[src/rtl/fir_coeff_sample_ctrl.sv]
// Sample-strobe generator, input sample register and double-buffered coefficient
// bank feeding the transposed FIR MAC chain.
module fir_coeff_sample_ctrl #(
   parameter int SAMPLE_DIV = 40,
   parameter int COEFF_W    = 16
) (
   input  logic                      iClk_12M,
   input  logic                      iRsn,
   input  logic                      iCoeffUpdateFlag,
   input  logic                      iCsn,
   input  logic                      iWrn,
   input  logic [3:0]                iAddr,
   input  logic signed [COEFF_W-1:0] iWrDt,
   output logic [COEFF_W-1:0]        oRdDt,
   input  logic signed [2:0]         iFirInRaw,
   output logic                      oEnSample_300k,
   output logic signed [2:0]         oFirIn,
   output logic signed [COEFF_W-1:0] oCoeff1,
   output logic signed [COEFF_W-1:0] oCoeff2,
   output logic signed [COEFF_W-1:0] oCoeff3,
   output logic signed [COEFF_W-1:0] oCoeff4,
   output logic signed [COEFF_W-1:0] oCoeff5,
   output logic signed [COEFF_W-1:0] oCoeff6,
   output logic signed [COEFF_W-1:0] oCoeff7,
   output logic signed [COEFF_W-1:0] oCoeff8,
   output logic signed [COEFF_W-1:0] oCoeff9,
   output logic signed [COEFF_W-1:0] oCoeff10,
   output logic                      oBusy
);

   localparam int NUM_COEFF = 10;
   localparam int CNT_W     = $clog2(SAMPLE_DIV);

   typedef enum logic [1:0] {IDLE, LOAD, PEND} state_t;

   state_t             state, state_nxt;
   logic               commit;
   logic               strobe_edge;
   logic [CNT_W-1:0]   cnt;
   logic [COEFF_W-1:0] shadow [NUM_COEFF];
   logic [COEFF_W-1:0] active [NUM_COEFF];
   logic               addr_ok;

   // The strobe edge is the edge that moves the counter onto SAMPLE_DIV-1, so the
   // strobe, the captured sample and a committed bank all appear in the same cycle.
   assign strobe_edge = (cnt == CNT_W'(SAMPLE_DIV - 2));
   assign addr_ok     = (iAddr < 4'(NUM_COEFF));

   always_ff @(posedge iClk_12M) begin
      if (!iRsn) begin
         cnt            <= '0;
         oEnSample_300k <= 1'b0;
         oFirIn         <= '0;
      end else begin
         cnt            <= (cnt == CNT_W'(SAMPLE_DIV - 1)) ? '0 : cnt + 1'b1;
         oEnSample_300k <= strobe_edge;
         if (strobe_edge)
            oFirIn <= (state == IDLE) ? iFirInRaw : 3'sd0;
      end
   end

   always_ff @(posedge iClk_12M) begin
      if (!iRsn) state <= IDLE;
      else       state <= state_nxt;
   end

   // A re-raised flag in PEND wins over a coincident strobe: no commit that sample.
   always_comb begin
      state_nxt = state;
      commit    = 1'b0;
      case (state)
         IDLE: if (iCoeffUpdateFlag) state_nxt = LOAD;
         LOAD: if (!iCoeffUpdateFlag) state_nxt = PEND;
         PEND: begin
            if (iCoeffUpdateFlag) begin
               state_nxt = LOAD;
            end else if (strobe_edge) begin
               state_nxt = IDLE;
               commit    = 1'b1;
            end
         end
         default: state_nxt = IDLE;
      endcase
   end

   always_ff @(posedge iClk_12M) begin
      if (!iRsn) begin
         for (int i = 0; i < NUM_COEFF; i++) begin
            shadow[i] <= '0;
            active[i] <= '0;
         end
         oRdDt <= '0;
      end else begin
         if (!iCsn && !iWrn && state == LOAD && addr_ok)
            shadow[iAddr] <= iWrDt;
         if (!iCsn && iWrn)
            oRdDt <= addr_ok ? shadow[iAddr] : '0;
         else
            oRdDt <= '0;
         if (commit)
            for (int i = 0; i < NUM_COEFF; i++) active[i] <= shadow[i];
      end
   end

   assign oCoeff1  = active[0];
   assign oCoeff2  = active[1];
   assign oCoeff3  = active[2];
   assign oCoeff4  = active[3];
   assign oCoeff5  = active[4];
   assign oCoeff6  = active[5];
   assign oCoeff7  = active[6];
   assign oCoeff8  = active[7];
   assign oCoeff9  = active[8];
   assign oCoeff10 = active[9];
   assign oBusy    = (state != IDLE);

endmodule
[config.mk]
export PLATFORM = asap7
export DESIGN_NAME = fir_coeff_sample_ctrl
export DESIGN_NICKNAME = d
export VERILOG_FILES = /design/src/rtl/fir_coeff_sample_ctrl.sv
export SDC_FILE = /design/constraint.sdc
export NUM_CORES = 1
export LEC_CHECK = 0
export BUFFER_PORTS_ARGS = -buffer_cell BUFx2_ASAP7_75t_R
export CORE_AREA = 1 1 23 23.2
export CORNER = TC
export CTS_BUF_LIST = BUFx4_ASAP7_75t_R
export DETAILED_ROUTE_END_ITERATION = 12
export DIE_AREA = 0 0 24 24.2
export PLACE_DENSITY = 0.71
export SKIP_CTS_REPAIR_TIMING = 1
export SLEW_MARGIN = 20
export SYNTH_ARGS = -nofsm -noshare
export SYNTH_HDL_FRONTEND = slang
export SYNTH_SLANG_ARGS = --single-unit
export TNS_END_PERCENT = 100
[constraint.sdc]
# times in ps, capacitances in fF
create_clock -name iClk_12M -period 570 [get_ports iClk_12M]
set_clock_uncertainty 15 [all_clocks]
set_input_delay 114 -clock iClk_12M [delete_from_list [all_inputs] [get_ports iClk_12M]]
set_output_delay 114 -clock iClk_12M [all_outputs]
set_load 10 [all_outputs]
### After elaboration in Yosys (flattened, before gate mapping)

Memories as Yosys holds them, arrays and structs flattened. A register that Yosys moved wholly into a read port is not among the register bits.
Index checks and enable logic that the tools add are counted.

| word-level totals | value |
|---|---|
| register bits | 12 |
| input bits | 28 |
| memories kept | 2 |
| output and inout port bits | 181 |
| bits in writable memories | 320 |

Memories:

| name | words | bits a word | read ports | clocked after Yosys merged registers in | write ports | RTL line | text |
|---|---|---|---|---|---|---|---|
| active | 10 | 16 | 10 | 0 | 10 | 41 | `logic [COEFF_W-1:0] active [NUM_COEFF];` |
| shadow | 10 | 16 | 11 | 1 | 10 | 40 | `logic [COEFF_W-1:0] shadow [NUM_COEFF];` |

| operators by class | value |
|---|---|
| $add $sub $neg | 1 |
| eq/ne operators | 7 |
| muxes and demuxes | 29 |
| reductions and logical operators | 13 |
| $lt $le $gt $ge | 1 |
| bitwise gates (word level) | 11 |

Operator list:

| cell | number |
|---|---|
| $mux W16 | 11 |
| $reduce_or A16 Y1 | 1 |
| $eq A6 B6 Y1 const B | 2 |
| $mux W1 | 11 |
| $or A1 B1 Y1 | 10 |
| $mux W2 | 4 |
| $add A6 B1 Y6 const B | 1 |
| $pmux W2 S3 | 1 |
| $reduce_and A3 Y1 | 2 |
| $logic_and A1 B1 Y1 | 4 |
| $lt A4 B4 Y1 const B | 1 |
| $mux W4 | 1 |
| $ne A2 B2 Y1 const B | 2 |
| $logic_not A1 Y1 | 3 |
| $mux W3 | 1 |
| $ne A3 B3 Y1 const B | 1 |
| $eq A2 B1 Y1 const B | 1 |
| $eq A2 B2 Y1 const B | 1 |
| $logic_not A2 Y1 | 1 |
| $reduce_bool A2 Y1 | 1 |
| $reduce_or A2 Y1 | 1 |
| $not A1 Y1 | 1 |

### Depth between registers and ports, before layout

Gate-level depths: netlist (run 1).

| logic depth | value |
|---|---|
| depth after elaboration | 9 |
| depth in mapped cells | 8 |

### Worst setup path before layout (run 1)

OpenSTA, ideal clock, no wires.

| path | value |
|---|---|
| path kind | input to register |
| from | input port iAddr[3] |
| to | memory shadow[9][10] |
| data arrival time | 291.8 ps |
| setup time | 20.1 ps |
| data required time | 534.9 ps |
| stages on the path | 7 |
| setup slack | 243.1 ps |
| cell sequence | BUFx6f > OAI21x1 > AND5x2 > BUFx6f > AOI22x1 > BUFx6f > OAI22x1 |

RTL lines:

| item | RTL line | text |
|---|---|---|
| start: declaration | 12 | `input logic [3:0] iAddr,` |
| end: declaration | 40 |  |

==> results.yml, run 1 <==
setup_path:
  cp_data_arrival_time_ps: 520
  crit_required_ps: 651
  cp-start-kind: "input port"
  timing_worst_setup_path_type: "input port to flop"
  endpoint_kind: "flop"
  r2r_slack_ps: 147
  crit_buf_inv: 2
  worstReg2RegEnd: "active[0][29]"
  worst_r2r_path_depth: 4
  r2r_start: "cnt[3]"
  critical_path.slowest_cell: "NOR2x1_ASAP7_75t_R"
  crit_path_frequent_cell: "NOR2x1_ASAP7_75t_R"
  crit_chain: "BUFx4 > BUFx6f > NOR2x1 > NAND2x2 > NOR2x1 > AO21x1"
  critical-path-max-stage-delay_ps: 87
  cell_family_contributing_the_most_delay_on_the_critical_path: "simple AND/OR/NAND/NOR gates"
  crit_fanout: 95
synthesis:
  syn_std_cell_area_sq_um: 238.6
  ys_warn_count: 4
  yosys.area.top_type: "DFFHQNx1_ASAP7_75t_R"
  yosysSeqAreaShare_pct: 42.52
  net_count_synth: 2002
  post_synth_inst_count: 1974
  postSynthAreaPerCell_sq_um: 0.1209
  synth.distinct_cells: 33
  synth_top_area_share_pct: 42.52
  synth_area_leaders: "DFFHQNx1_ASAP7_75t_R 43%, AO21x1_ASAP7_75t_R 12%, AND3x1_ASAP7_75t_R 7.1%"
  yosys_register_bits: 348
power_and_ir_drop:
  vdd_ir_drop_max_mv: 1.935
  power.share.sequential_pct: 54.5
  power.share.combinational_pct: 4.5
  power-per-cell-area_mw_per_mm2: 5163
  net_load_switching_power_uw: 316.2
  power.share.switching_pct: 23.77
  power_leakage_uw: 0.2683
  clockPowerShare_pct: 41.0
  internal_power_uw: 1014
timing:
  postLayoutSetupSlackWorst_ps: 130.9
  report.final.setup_viol: 0
  relSlewSlack_pct: 21.30
  worst_slew_pin_slew_ps: 251.8
  grt_setup_unrepaired: "no"
  final.setup.tns_ps: 0
  fmax_mhz: 2277
  report.final.hold_viol_count: 0
  period_needed_ps: 439.1
  maxSlewViolCount: 0
  period_share_pct: 77.03
outcome:
  result_of_the_run: "finished clean"
placed_design:
  dp.final_hpwl_mm: 4.315
  dpl_worst_slack_ps: 91.13
  io_buffer_count: 208
  gp_routability_congestion: 0.6180
global_route:
  global_route_wire_length_before_repair_mm: 8.978
  grt_max_degree: 161
  grt.overflow.total: 0
  grt_pass1_vias: 15563
  grt_use_total_pct: 12.32
floorplanning:
  core_region_area_sq_um: 479.5
  dieHeight_um: 24.20
  i_o_pins: 209
  initial_utilization_pct: 49.77
  die_width_um: 24
  placementRows: 81
  dieArea_sq_um: 580.8
cells_and_area:
  final_core_util_pct: 53.74
  mostFrequentLayoutCells: "348 x DFFHQNx1_ASAP7_75t_R, 339 x AO21x1_ASAP7_75t_R, 316 x INVx1_ASAP7_75t_R"
  design.final.nets: 2129
  layout.cells.most_common: "DFFHQNx1_ASAP7_75t_R"
  drive_above_1_share_pct: 33.21
  antenna_cells_inserted: 0
  syn_to_final_growth_pct: 7.986
clock_tree:
  cts_tree: "built"
  clock_latency_ps: 105
  cts_root_buffer: "BUFx4_ASAP7_75t_R"
  cts_inserted_buffers: 59
  h-tree-depth: 2
  max-clock-path-buffers: 3
  cts_num_sinks: 348
  cts.reportedPaths.clkPinSlew_ps: 18
routing:
  finalWirelength_mm: 6.146
  ant_nets: 0
  via_to_cell_ratio: 7.639
  dr.first_iter.drc_count: 476
  detail_route.drc_violations: 0
  drt_first_pass_iters: 4
  wl_per_cell_um: 2.662
  dr_total_vias: 17638
hold_path:
  hp-class: "input port to flop"
  min_delay_worst_endpoint: "state[1]"
  hp-start: "iCoeffUpdateFlag"
  worstHoldPathCells: 2
job:
  drv.max_cap_violation_count: 0
## final cells by class
cell class	instances	area, sq um
inverter	317	13.88
clock inverter	21	1.225
fill	2604	221.8
multi-input combinational	1149	109.7
clock buffer	86	8.777
timing repair buffer	226	17.95
sequential	348	101.5
tap	162	4.724
## metal layers
metal  wire length (um)  up-vias  part of all wire (%)  track usage, %
M6                    1        0                 0.016               0
M7                    0        -                     0               0
M1                    -     6740                     -               -
M3                 2915     1303                    47           24.51
M5                  250        2                   4.1           3.272
M4                  772      256                    13           4.962
M2                 2206     9337                    36           27.53
## power by group through the flow
stage          Clock, uW  Combinational (uW)  Sequential [uW]
6_report             546                59.9              725
5_1_grt              575                61.4              724
4_1_cts              548                58.2              725
3_5_place_dp           0                58.2              752
3_3_place_gp           0                57.8              752
2_1_floorplan          0                50.0              752
## metrics by stage
| stage | total power [uW] | cells | cell area [sq um] | hold slack, ps |
|---|---|---|---|---|
| 5_1_grt | 1360 | 2309 | 257.7 | 3.316 |
| 3_5_place_dp | 810.6 | 2200 | 246.8 | 46.55 |
| 3_3_place_gp | 810.2 | 2200 | 246.8 | 45.50 |
| 4_1_cts | 1331 | 2307 | 256.8 | 8.639 |
| 2_1_floorplan | 801.6 | 1974 | 238.6 | 41.62 |
| 6_report | 1331 | 2309 | 257.7 | 13.01 |
## worst reg2reg max path, stage by stage (launching register included)
cell and delay (ps):
DFFHQNx1_ASAP7_75t_R 78, AND5x2_ASAP7_75t_R 100, BUFx6f_ASAP7_75t_R 65, AND3x1_ASAP7_75t_R 131
AO21x1_ASAP7_75t_R 19
## registers in the layout, indices dropped and copies added, names as in the netlist
register / flops
state: 2
oEnSample_300k: 1
oFirIn: 3
oRdDt: 16
active: 160
cnt: 6
shadow: 160
## synth_stat cells
cell,count
DFFHQNx1_ASAP7_75t_R,348
AO21x1_ASAP7_75t_R,339
INVx1_ASAP7_75t_R,316
AND3x1_ASAP7_75t_R,195
AND2x2_ASAP7_75t_R,177
OA211x2_ASAP7_75t_R,113
BUFx2_ASAP7_75t_R,106
NAND2x1_ASAP7_75t_R,104
NOR2x1_ASAP7_75t_R,60
OA21x2_ASAP7_75t_R,53
OAI21x1_ASAP7_75t_R,38
BUFx3_ASAP7_75t_R,32
BUFx6f_ASAP7_75t_R,18
AO222x2_ASAP7_75t_R,16
OAI22x1_ASAP7_75t_R,16
OR3x1_ASAP7_75t_R,6
AND4x1_ASAP7_75t_R,5
BUFx4f_ASAP7_75t_R,4
NAND2x2_ASAP7_75t_R,4
OR5x1_ASAP7_75t_R,4
AND4x2_ASAP7_75t_R,3
OR2x2_ASAP7_75t_R,3
AND3x2_ASAP7_75t_R,2
AND5x2_ASAP7_75t_R,2
NOR2x2_ASAP7_75t_R,2
AOI211x1_ASAP7_75t_R,1
AOI21x1_ASAP7_75t_R,1
AOI22x1_ASAP7_75t_R,1
INVx2_ASAP7_75t_R,1
NAND3x2_ASAP7_75t_R,1
OR2x6_ASAP7_75t_R,1
OR4x2_ASAP7_75t_R,1
XOR2x2_ASAP7_75t_R,1
## how the worst max path moves through the flow
stage / startpoint / cells past startpoint / endpoint / slack [ps]
after global routing: cnt[3] / 4 / active[0][29] / 149
after global placement: iAddr[1] / 6 / shadow[0][5] / 98
after detailed placement: iAddr[1] / 6 / shadow[0][9] / 91
after CTS: state[1] / 2 / oBusy / 175
final: iAddr[1] / 6 / shadow[0][9] / 131
after floorplan: iAddr[3] / 7 / shadow[9][10] / 243
## cells by family after synthesis
group | Yosys count | share of synthesized area (%)
AO/OA/AOI/OAI | 578 | 24.41
AND/OR/NAND/NOR | 570 | 21.48
buffers and inverters | 477 | 11.52
flip-flops | 348 | 42.52
XOR/XNOR | 1 | 0.06721
Note: power is estimated with default switching activity, not from simulation.
==> run 2: changes to the inputs <==
--- a/config.mk
+++ b/config.mk
@@ -11,7 +11,7 @@
 export CTS_BUF_LIST = BUFx4_ASAP7_75t_R
 export DETAILED_ROUTE_END_ITERATION = 12
 export DIE_AREA = 0 0 24 24.2
-export PLACE_DENSITY = 0.71
+export PLACE_DENSITY = 0.74
 export SKIP_CTS_REPAIR_TIMING = 1
 export SLEW_MARGIN = 20
 export SYNTH_ARGS = -nofsm -noshare
==> constraint.sdc (replaced) <==
# times in ps, capacitances in fF
create_clock -name iClk_12M -period 360 [get_ports iClk_12M]
set_clock_uncertainty 15 [all_clocks]
set_input_delay 72 -clock iClk_12M [delete_from_list [all_inputs] [get_ports iClk_12M]]
set_output_delay 72 -clock iClk_12M [all_outputs]
set_load 10 [all_outputs]
==> run 2 against run 1 <==
  * Via count is 3.1% higher
  * First-iteration DRC count is 23% higher
  * Wire length is 1.5% higher
  * Die area stayed put
  * Global-route usage is 0.11 points higher
  * Final cell count is 1.8% higher
  * Power is 57% higher
  * Core utilization is 0.78 points higher
  * Setup slack worse by 120 ps
  * Critical path type is now flop to flop
  * Critical endpoint is now active[0][10]
  * Highest routed layer unchanged
==> results.yml, run 2 (synthesized netlist as in run 1, its figures left out) <==
outcome:
  result_of_the_run: "finished clean"
power_and_ir_drop:
  power-per-cell-area_mw_per_mm2: 7992
  power_leakage_uw: 0.2742
  vdd_ir_drop_max_mv: 3.047
setup_path:
  setup_crit_start: "state[0]"
  cp-start-kind: "flop"
  crit_fanout: 93
  r2r_start: "state[0]"
  cp_data_arrival_time_ps: 419
  crit_required_ps: 434
  endpoint_kind: "flop"
  timing_worst_setup_path_type: "flop to flop"
timing:
  maxSlewViolCount: 0
  postLayoutSetupSlackWorst_ps: 15.63
  report.final.hold_viol_count: 0
  hold_ws_ps: 8.940
  worst_slew_pin_slew_ps: 216.3
  report.final.setup_viol: 0
  fmax_mhz: 2904
  final.setup.tns_ps: 0
  period_share_pct: 95.66
  period_needed_ps: 344.4
  relSlewSlack_pct: 32.42
  grt_setup_unrepaired: "no"
clock_tree:
  cts_tree: "built"
  cts_root_buffer: "BUFx4_ASAP7_75t_R"
  max-clock-path-buffers: 3
  cts_inserted_buffers: 59
  h-tree-depth: 2
  cts.reportedPaths.clkPinSlew_ps: 19
  cts_num_sinks: 348
  clock_latency_ps: 107
floorplanning:
  die_width_um: 24
  i_o_pins: 209
  placementRows: 81
  dieArea_sq_um: 580.8
  initial_utilization_pct: 49.77
  core_region_area_sq_um: 479.5
  dieHeight_um: 24.20
cells_and_area:
  drive_above_1_share_pct: 34.49
  fillers: 2521
  layout.cells.most_common: "DFFHQNx1_ASAP7_75t_R"
  syn_to_final_growth_pct: 9.544
  mostFrequentLayoutCells: "348 x DFFHQNx1_ASAP7_75t_R, 339 x AO21x1_ASAP7_75t_R, 316 x INVx1_ASAP7_75t_R"
  design.final.nets: 2181
  regs_by_ff_count: "active (160), shadow (160), oRdDt (16)"
  antenna_cells_inserted: 0
routing:
  drt_first_pass_iters: 4
  wl_per_cell_um: 2.653
  finalWirelength_mm: 6.238
  dr.first_iter.drc_count: 585
  dr_total_vias: 18187
  dr_wl_m3_mm: 2.985
  wl_m2_mm: 2.267
  via_to_cell_ratio: 7.736
  m4_length_um: 722
  detail_route.drc_violations: 0
  ant_nets: 0
placed_design:
  io_buffer_count: 208
  dp.final_hpwl_mm: 4.465
  dpl_worst_slack_ps: 20.06
  gp_routability_congestion: 0.6260
global_route:
  grt_use_total_pct: 12.43
  global_route_wire_length_before_repair_mm: 9.085
  grt.overflow.total: 0
  grt_pass1_vias: 15726
  grt_max_degree: 95
hold_path:
  hp-start: "iWrDt[7]"
  hp-class: "input port to flop"
job:
  drv.max_cap_violation_count: 0
run 2: changes by cell type in the layout (fill, tap and decap cells not counted), sizes merged:
cell	before	now
BUF	312	363
INV	338	329
run 2: critical path, cell delays in order (launching register included):
cell,delay [ps]
DFFHQNx1_ASAP7_75t_R,76
BUFx3_ASAP7_75t_R,34
AND4x1_ASAP7_75t_R,39
BUFx10_ASAP7_75t_R,34
AND3x1_ASAP7_75t_R,46
AO21x1_ASAP7_75t_R,18
run 2: stage by stage:
step / cell area, sq um / power (uW) / utilization, % / cells
3_5_place_dp: 249.8 / 1287 / 52.11 / 2224
2_1_floorplan: 238.6 / 1269 / - / 1974
4_1_cts: 259.2 / 2082 / 54.06 / 2321
5_1_grt: 261.4 / 2132 / 54.52 / 2351
6_report: 261.4 / 2089 / 54.52 / 2351
3_3_place_gp: 249.8 / 1286 / 52.11 / 2224
run 2: path summary, 6_finish.rpt:
check	end	slack [ps]	cells after the start
max	active[0][10]	16	5
min	shadow[9][7]	9	4
max reg2reg	active[0][10]	16	5
min reg2reg	active[1][4]	42	1
run 2: per-layer routing:
layer | share of wire [%] | track usage, % | vias up
M1 | - | - | 6833
M2 | 36 | 28.47 | 9699
M3 | 48 | 24.61 | 1388
M4 | 12 | 4.155 | 261
M5 | 4.2 | 3.578 | 6
M6 | 0.032 | 0 | 0
M7 | 0 | 0 | -
run 2: cell type report:
class	instances	area [sq um]	share of cell area, %
Clock buffer	85	8.675	3.319
Clock inverter	12	0.6998	0.2677
Inverter	317	13.88	5.310
Multi-Input combinational cell	1149	109.7	41.95
Sequential cell	348	101.5	38.82
Tap cell	162	4.724	1.807
Timing Repair Buffer	278	22.29	8.528
run 2: report_power, final:
group	switching (uW)	leakage [uW]	internal (uW)	total, uW
Clock	413	0.0108	424	837
Combinational	72.0	0.187	32.0	104
Sequential	2.35	0.0761	1150	1150
==> run 3: changes to the inputs <==
--- a/config.mk
+++ b/config.mk
@@ -11,7 +11,9 @@
 export CTS_BUF_LIST = BUFx4_ASAP7_75t_R
 export DETAILED_ROUTE_END_ITERATION = 12
 export DIE_AREA = 0 0 24 24.2
+export GPL_ROUTABILITY_DRIVEN = 0
 export PLACE_DENSITY = 0.74
+export RECOVER_POWER = 100
 export SKIP_CTS_REPAIR_TIMING = 1
 export SLEW_MARGIN = 20
 export SYNTH_ARGS = -nofsm -noshare
==> run 3 against run 2 <==
  * The flow now finishes with violations (max-slew violations, negative setup slack)
  * Sequential share of layout area is 0.076 points higher
  * Core utilization is 0.11 points lower
  * Combinational power hardly changed
  * Wire length hardly changed
  * Flip-flop and latch count stayed put
==> results.yml, run 3 (synthesized netlist as in run 1, its figures left out) <==
timing:
  fmax_mhz: 2766
  final.setup.tns_ps: -3.725
  postLayoutSetupSlackWorst_ps: -1.565
  hold_ws_ps: 9.378
  report.final.hold_viol_count: 0
  period_share_pct: 100.4
  relSlewSlack_pct: -30.17
  report.final.setup_viol: 6
  grt_setup_unrepaired: "no"
  maxSlewViolCount: 168
  period_needed_ps: 361.6
  worst_slew_pin_slew_ps: 416.5
clock_tree:
  clock_latency_ps: 106
  cts.reportedPaths.clkPinSlew_ps: 19
  max-clock-path-buffers: 3
  cts_inserted_buffers: 59
  cts_root_buffer: "BUFx4_ASAP7_75t_R"
  cts_num_sinks: 348
  cts_tree: "built"
  h-tree-depth: 2
cells_and_area:
  fillers: 2532
  syn_to_final_growth_pct: 9.330
  design.final.nets: 2181
  regs_by_ff_count: "active (160), shadow (160), oRdDt (16)"
  seq_area_sq_um: 101.5
  final_core_util_pct: 54.41
  mostFrequentLayoutCells: "348 x DFFHQNx1_ASAP7_75t_R, 339 x AO21x1_ASAP7_75t_R, 316 x INVx1_ASAP7_75t_R"
  multi_input_comb_area_sq_um: 109.6
  drive_above_1_share_pct: 34.49
  antenna_cells_inserted: 0
  layout.cells.most_common: "DFFHQNx1_ASAP7_75t_R"
  layoutNonFillerInstCount: 2351
power_and_ir_drop:
  vdd_ir_drop_max_mv: 3.049
  power_leakage_uw: 0.2727
  power-per-cell-area_mw_per_mm2: 8007
setup_path:
  crit_path_capture: "shadow[2][13]"
  crit_required_ps: 442
  timing_worst_setup_path_type: "input port to flop"
  crit_chain: "BUFx4 > BUFx2 > AND3x2 > NAND2x2 > AO21x1"
  cell_family_contributing_the_most_delay_on_the_critical_path: "buffers and inverters"
  critical-path-max-stage-delay_ps: 130
  endpoint_kind: "flop"
  r2r_slack_ps: 9
  cp_data_arrival_time_ps: 444
  critical_path.slowest_cell: "BUFx2_ASAP7_75t_R"
  crit_buf_inv: 2
  critical_path_depth: 5
  r2r_start: "state[0]"
  worst_r2r_path_depth: 5
  cp-start-kind: "input port"
  setup_crit_start: "iAddr[1]"
  worstReg2RegEnd: "shadow[1][2]"
  crit_fanout: 72
routing:
  drt_first_pass_iters: 5
  detail_route.drc_violations: 0
  ant_nets: 0
  via_to_cell_ratio: 7.752
  finalWirelength_mm: 6.241
  dr.first_iter.drc_count: 539
  dr_total_vias: 18226
  wl_per_cell_um: 2.655
job:
  drv.max_cap_violation_count: 0
placed_design:
  io_buffer_count: 208
  dp.final_hpwl_mm: 4.465
  place.detailed.instances: 2224
  dpl_worst_slack_ps: 20.06
floorplanning:
  placementRows: 81
  initial_utilization_pct: 49.77
  core_region_area_sq_um: 479.5
  dieArea_sq_um: 580.8
  die_width_um: 24
  i_o_pins: 209
  dieHeight_um: 24.20
hold_path:
  hp-class: "input port to flop"
  hp-start: "iWrDt[9]"
  worstHoldPathCells: 4
global_route:
  grt_pass1_vias: 15726
  grt_use_total_pct: 12.43
  grt_max_degree: 95
  grt.overflow.total: 0
  global_route_wire_length_before_repair_mm: 9.085
outcome:
  result_of_the_run: "finished, violations left"
  violated_checks: "max-slew violations, negative setup slack"
run 3: worst min path at each step:
stage,endpoint,slack (ps)
final,shadow[9][9],9
after floorplan,active[2][16],42
after global routing,shadow[9][7],0.4
after detailed placement,active[2][24],46
after global placement,active[4][18],46
after CTS,state[1],-40
run 3: final cells by class:
type                       count  share of cell area [%]
clock buffer                  85                   3.325
tap                          162                   1.811
inverter                     317                   5.320
multi-input combinational   1149                   42.00
sequential                   348                   38.90
clock inverter                12                  0.2682
timing repair buffer         278                   8.383
run 3: worst reg2reg max path, delay by kind of cell, from the launching register on:
family / cells / stage delay [ps]
AO/OA/AOI/OAI: 1 / 34
buffers and inverters: 2 / 99
flip-flops: 1 / 74
AND/OR/NAND/NOR: 2 / 114
run 3: routing by layer:
layer,wire length (um),global-route usage [%]
M2,2243,28.47
M3,3005,24.61
M4,739,4.155
M5,251,3.578
M6,0,0
M7,0,0
run 3: metrics by stage:
step                instance area (sq um)  power [uW]
finish                              260.9        2089
global placement                    249.8        1286
floorplan                           238.6        1269
detailed placement                  249.8        1287
global route                        260.9        2132
CTS                                 259.2        2082
run 3: power breakdown:
| group | internal [uW] | leakage [uW] | switching (uW) |
|---|---|---|---|
| registers | 1150 | 0.0761 | 2.34 |
| clock network | 424 | 0.0108 | 413 |
| logic | 32.0 | 0.186 | 71.8 |
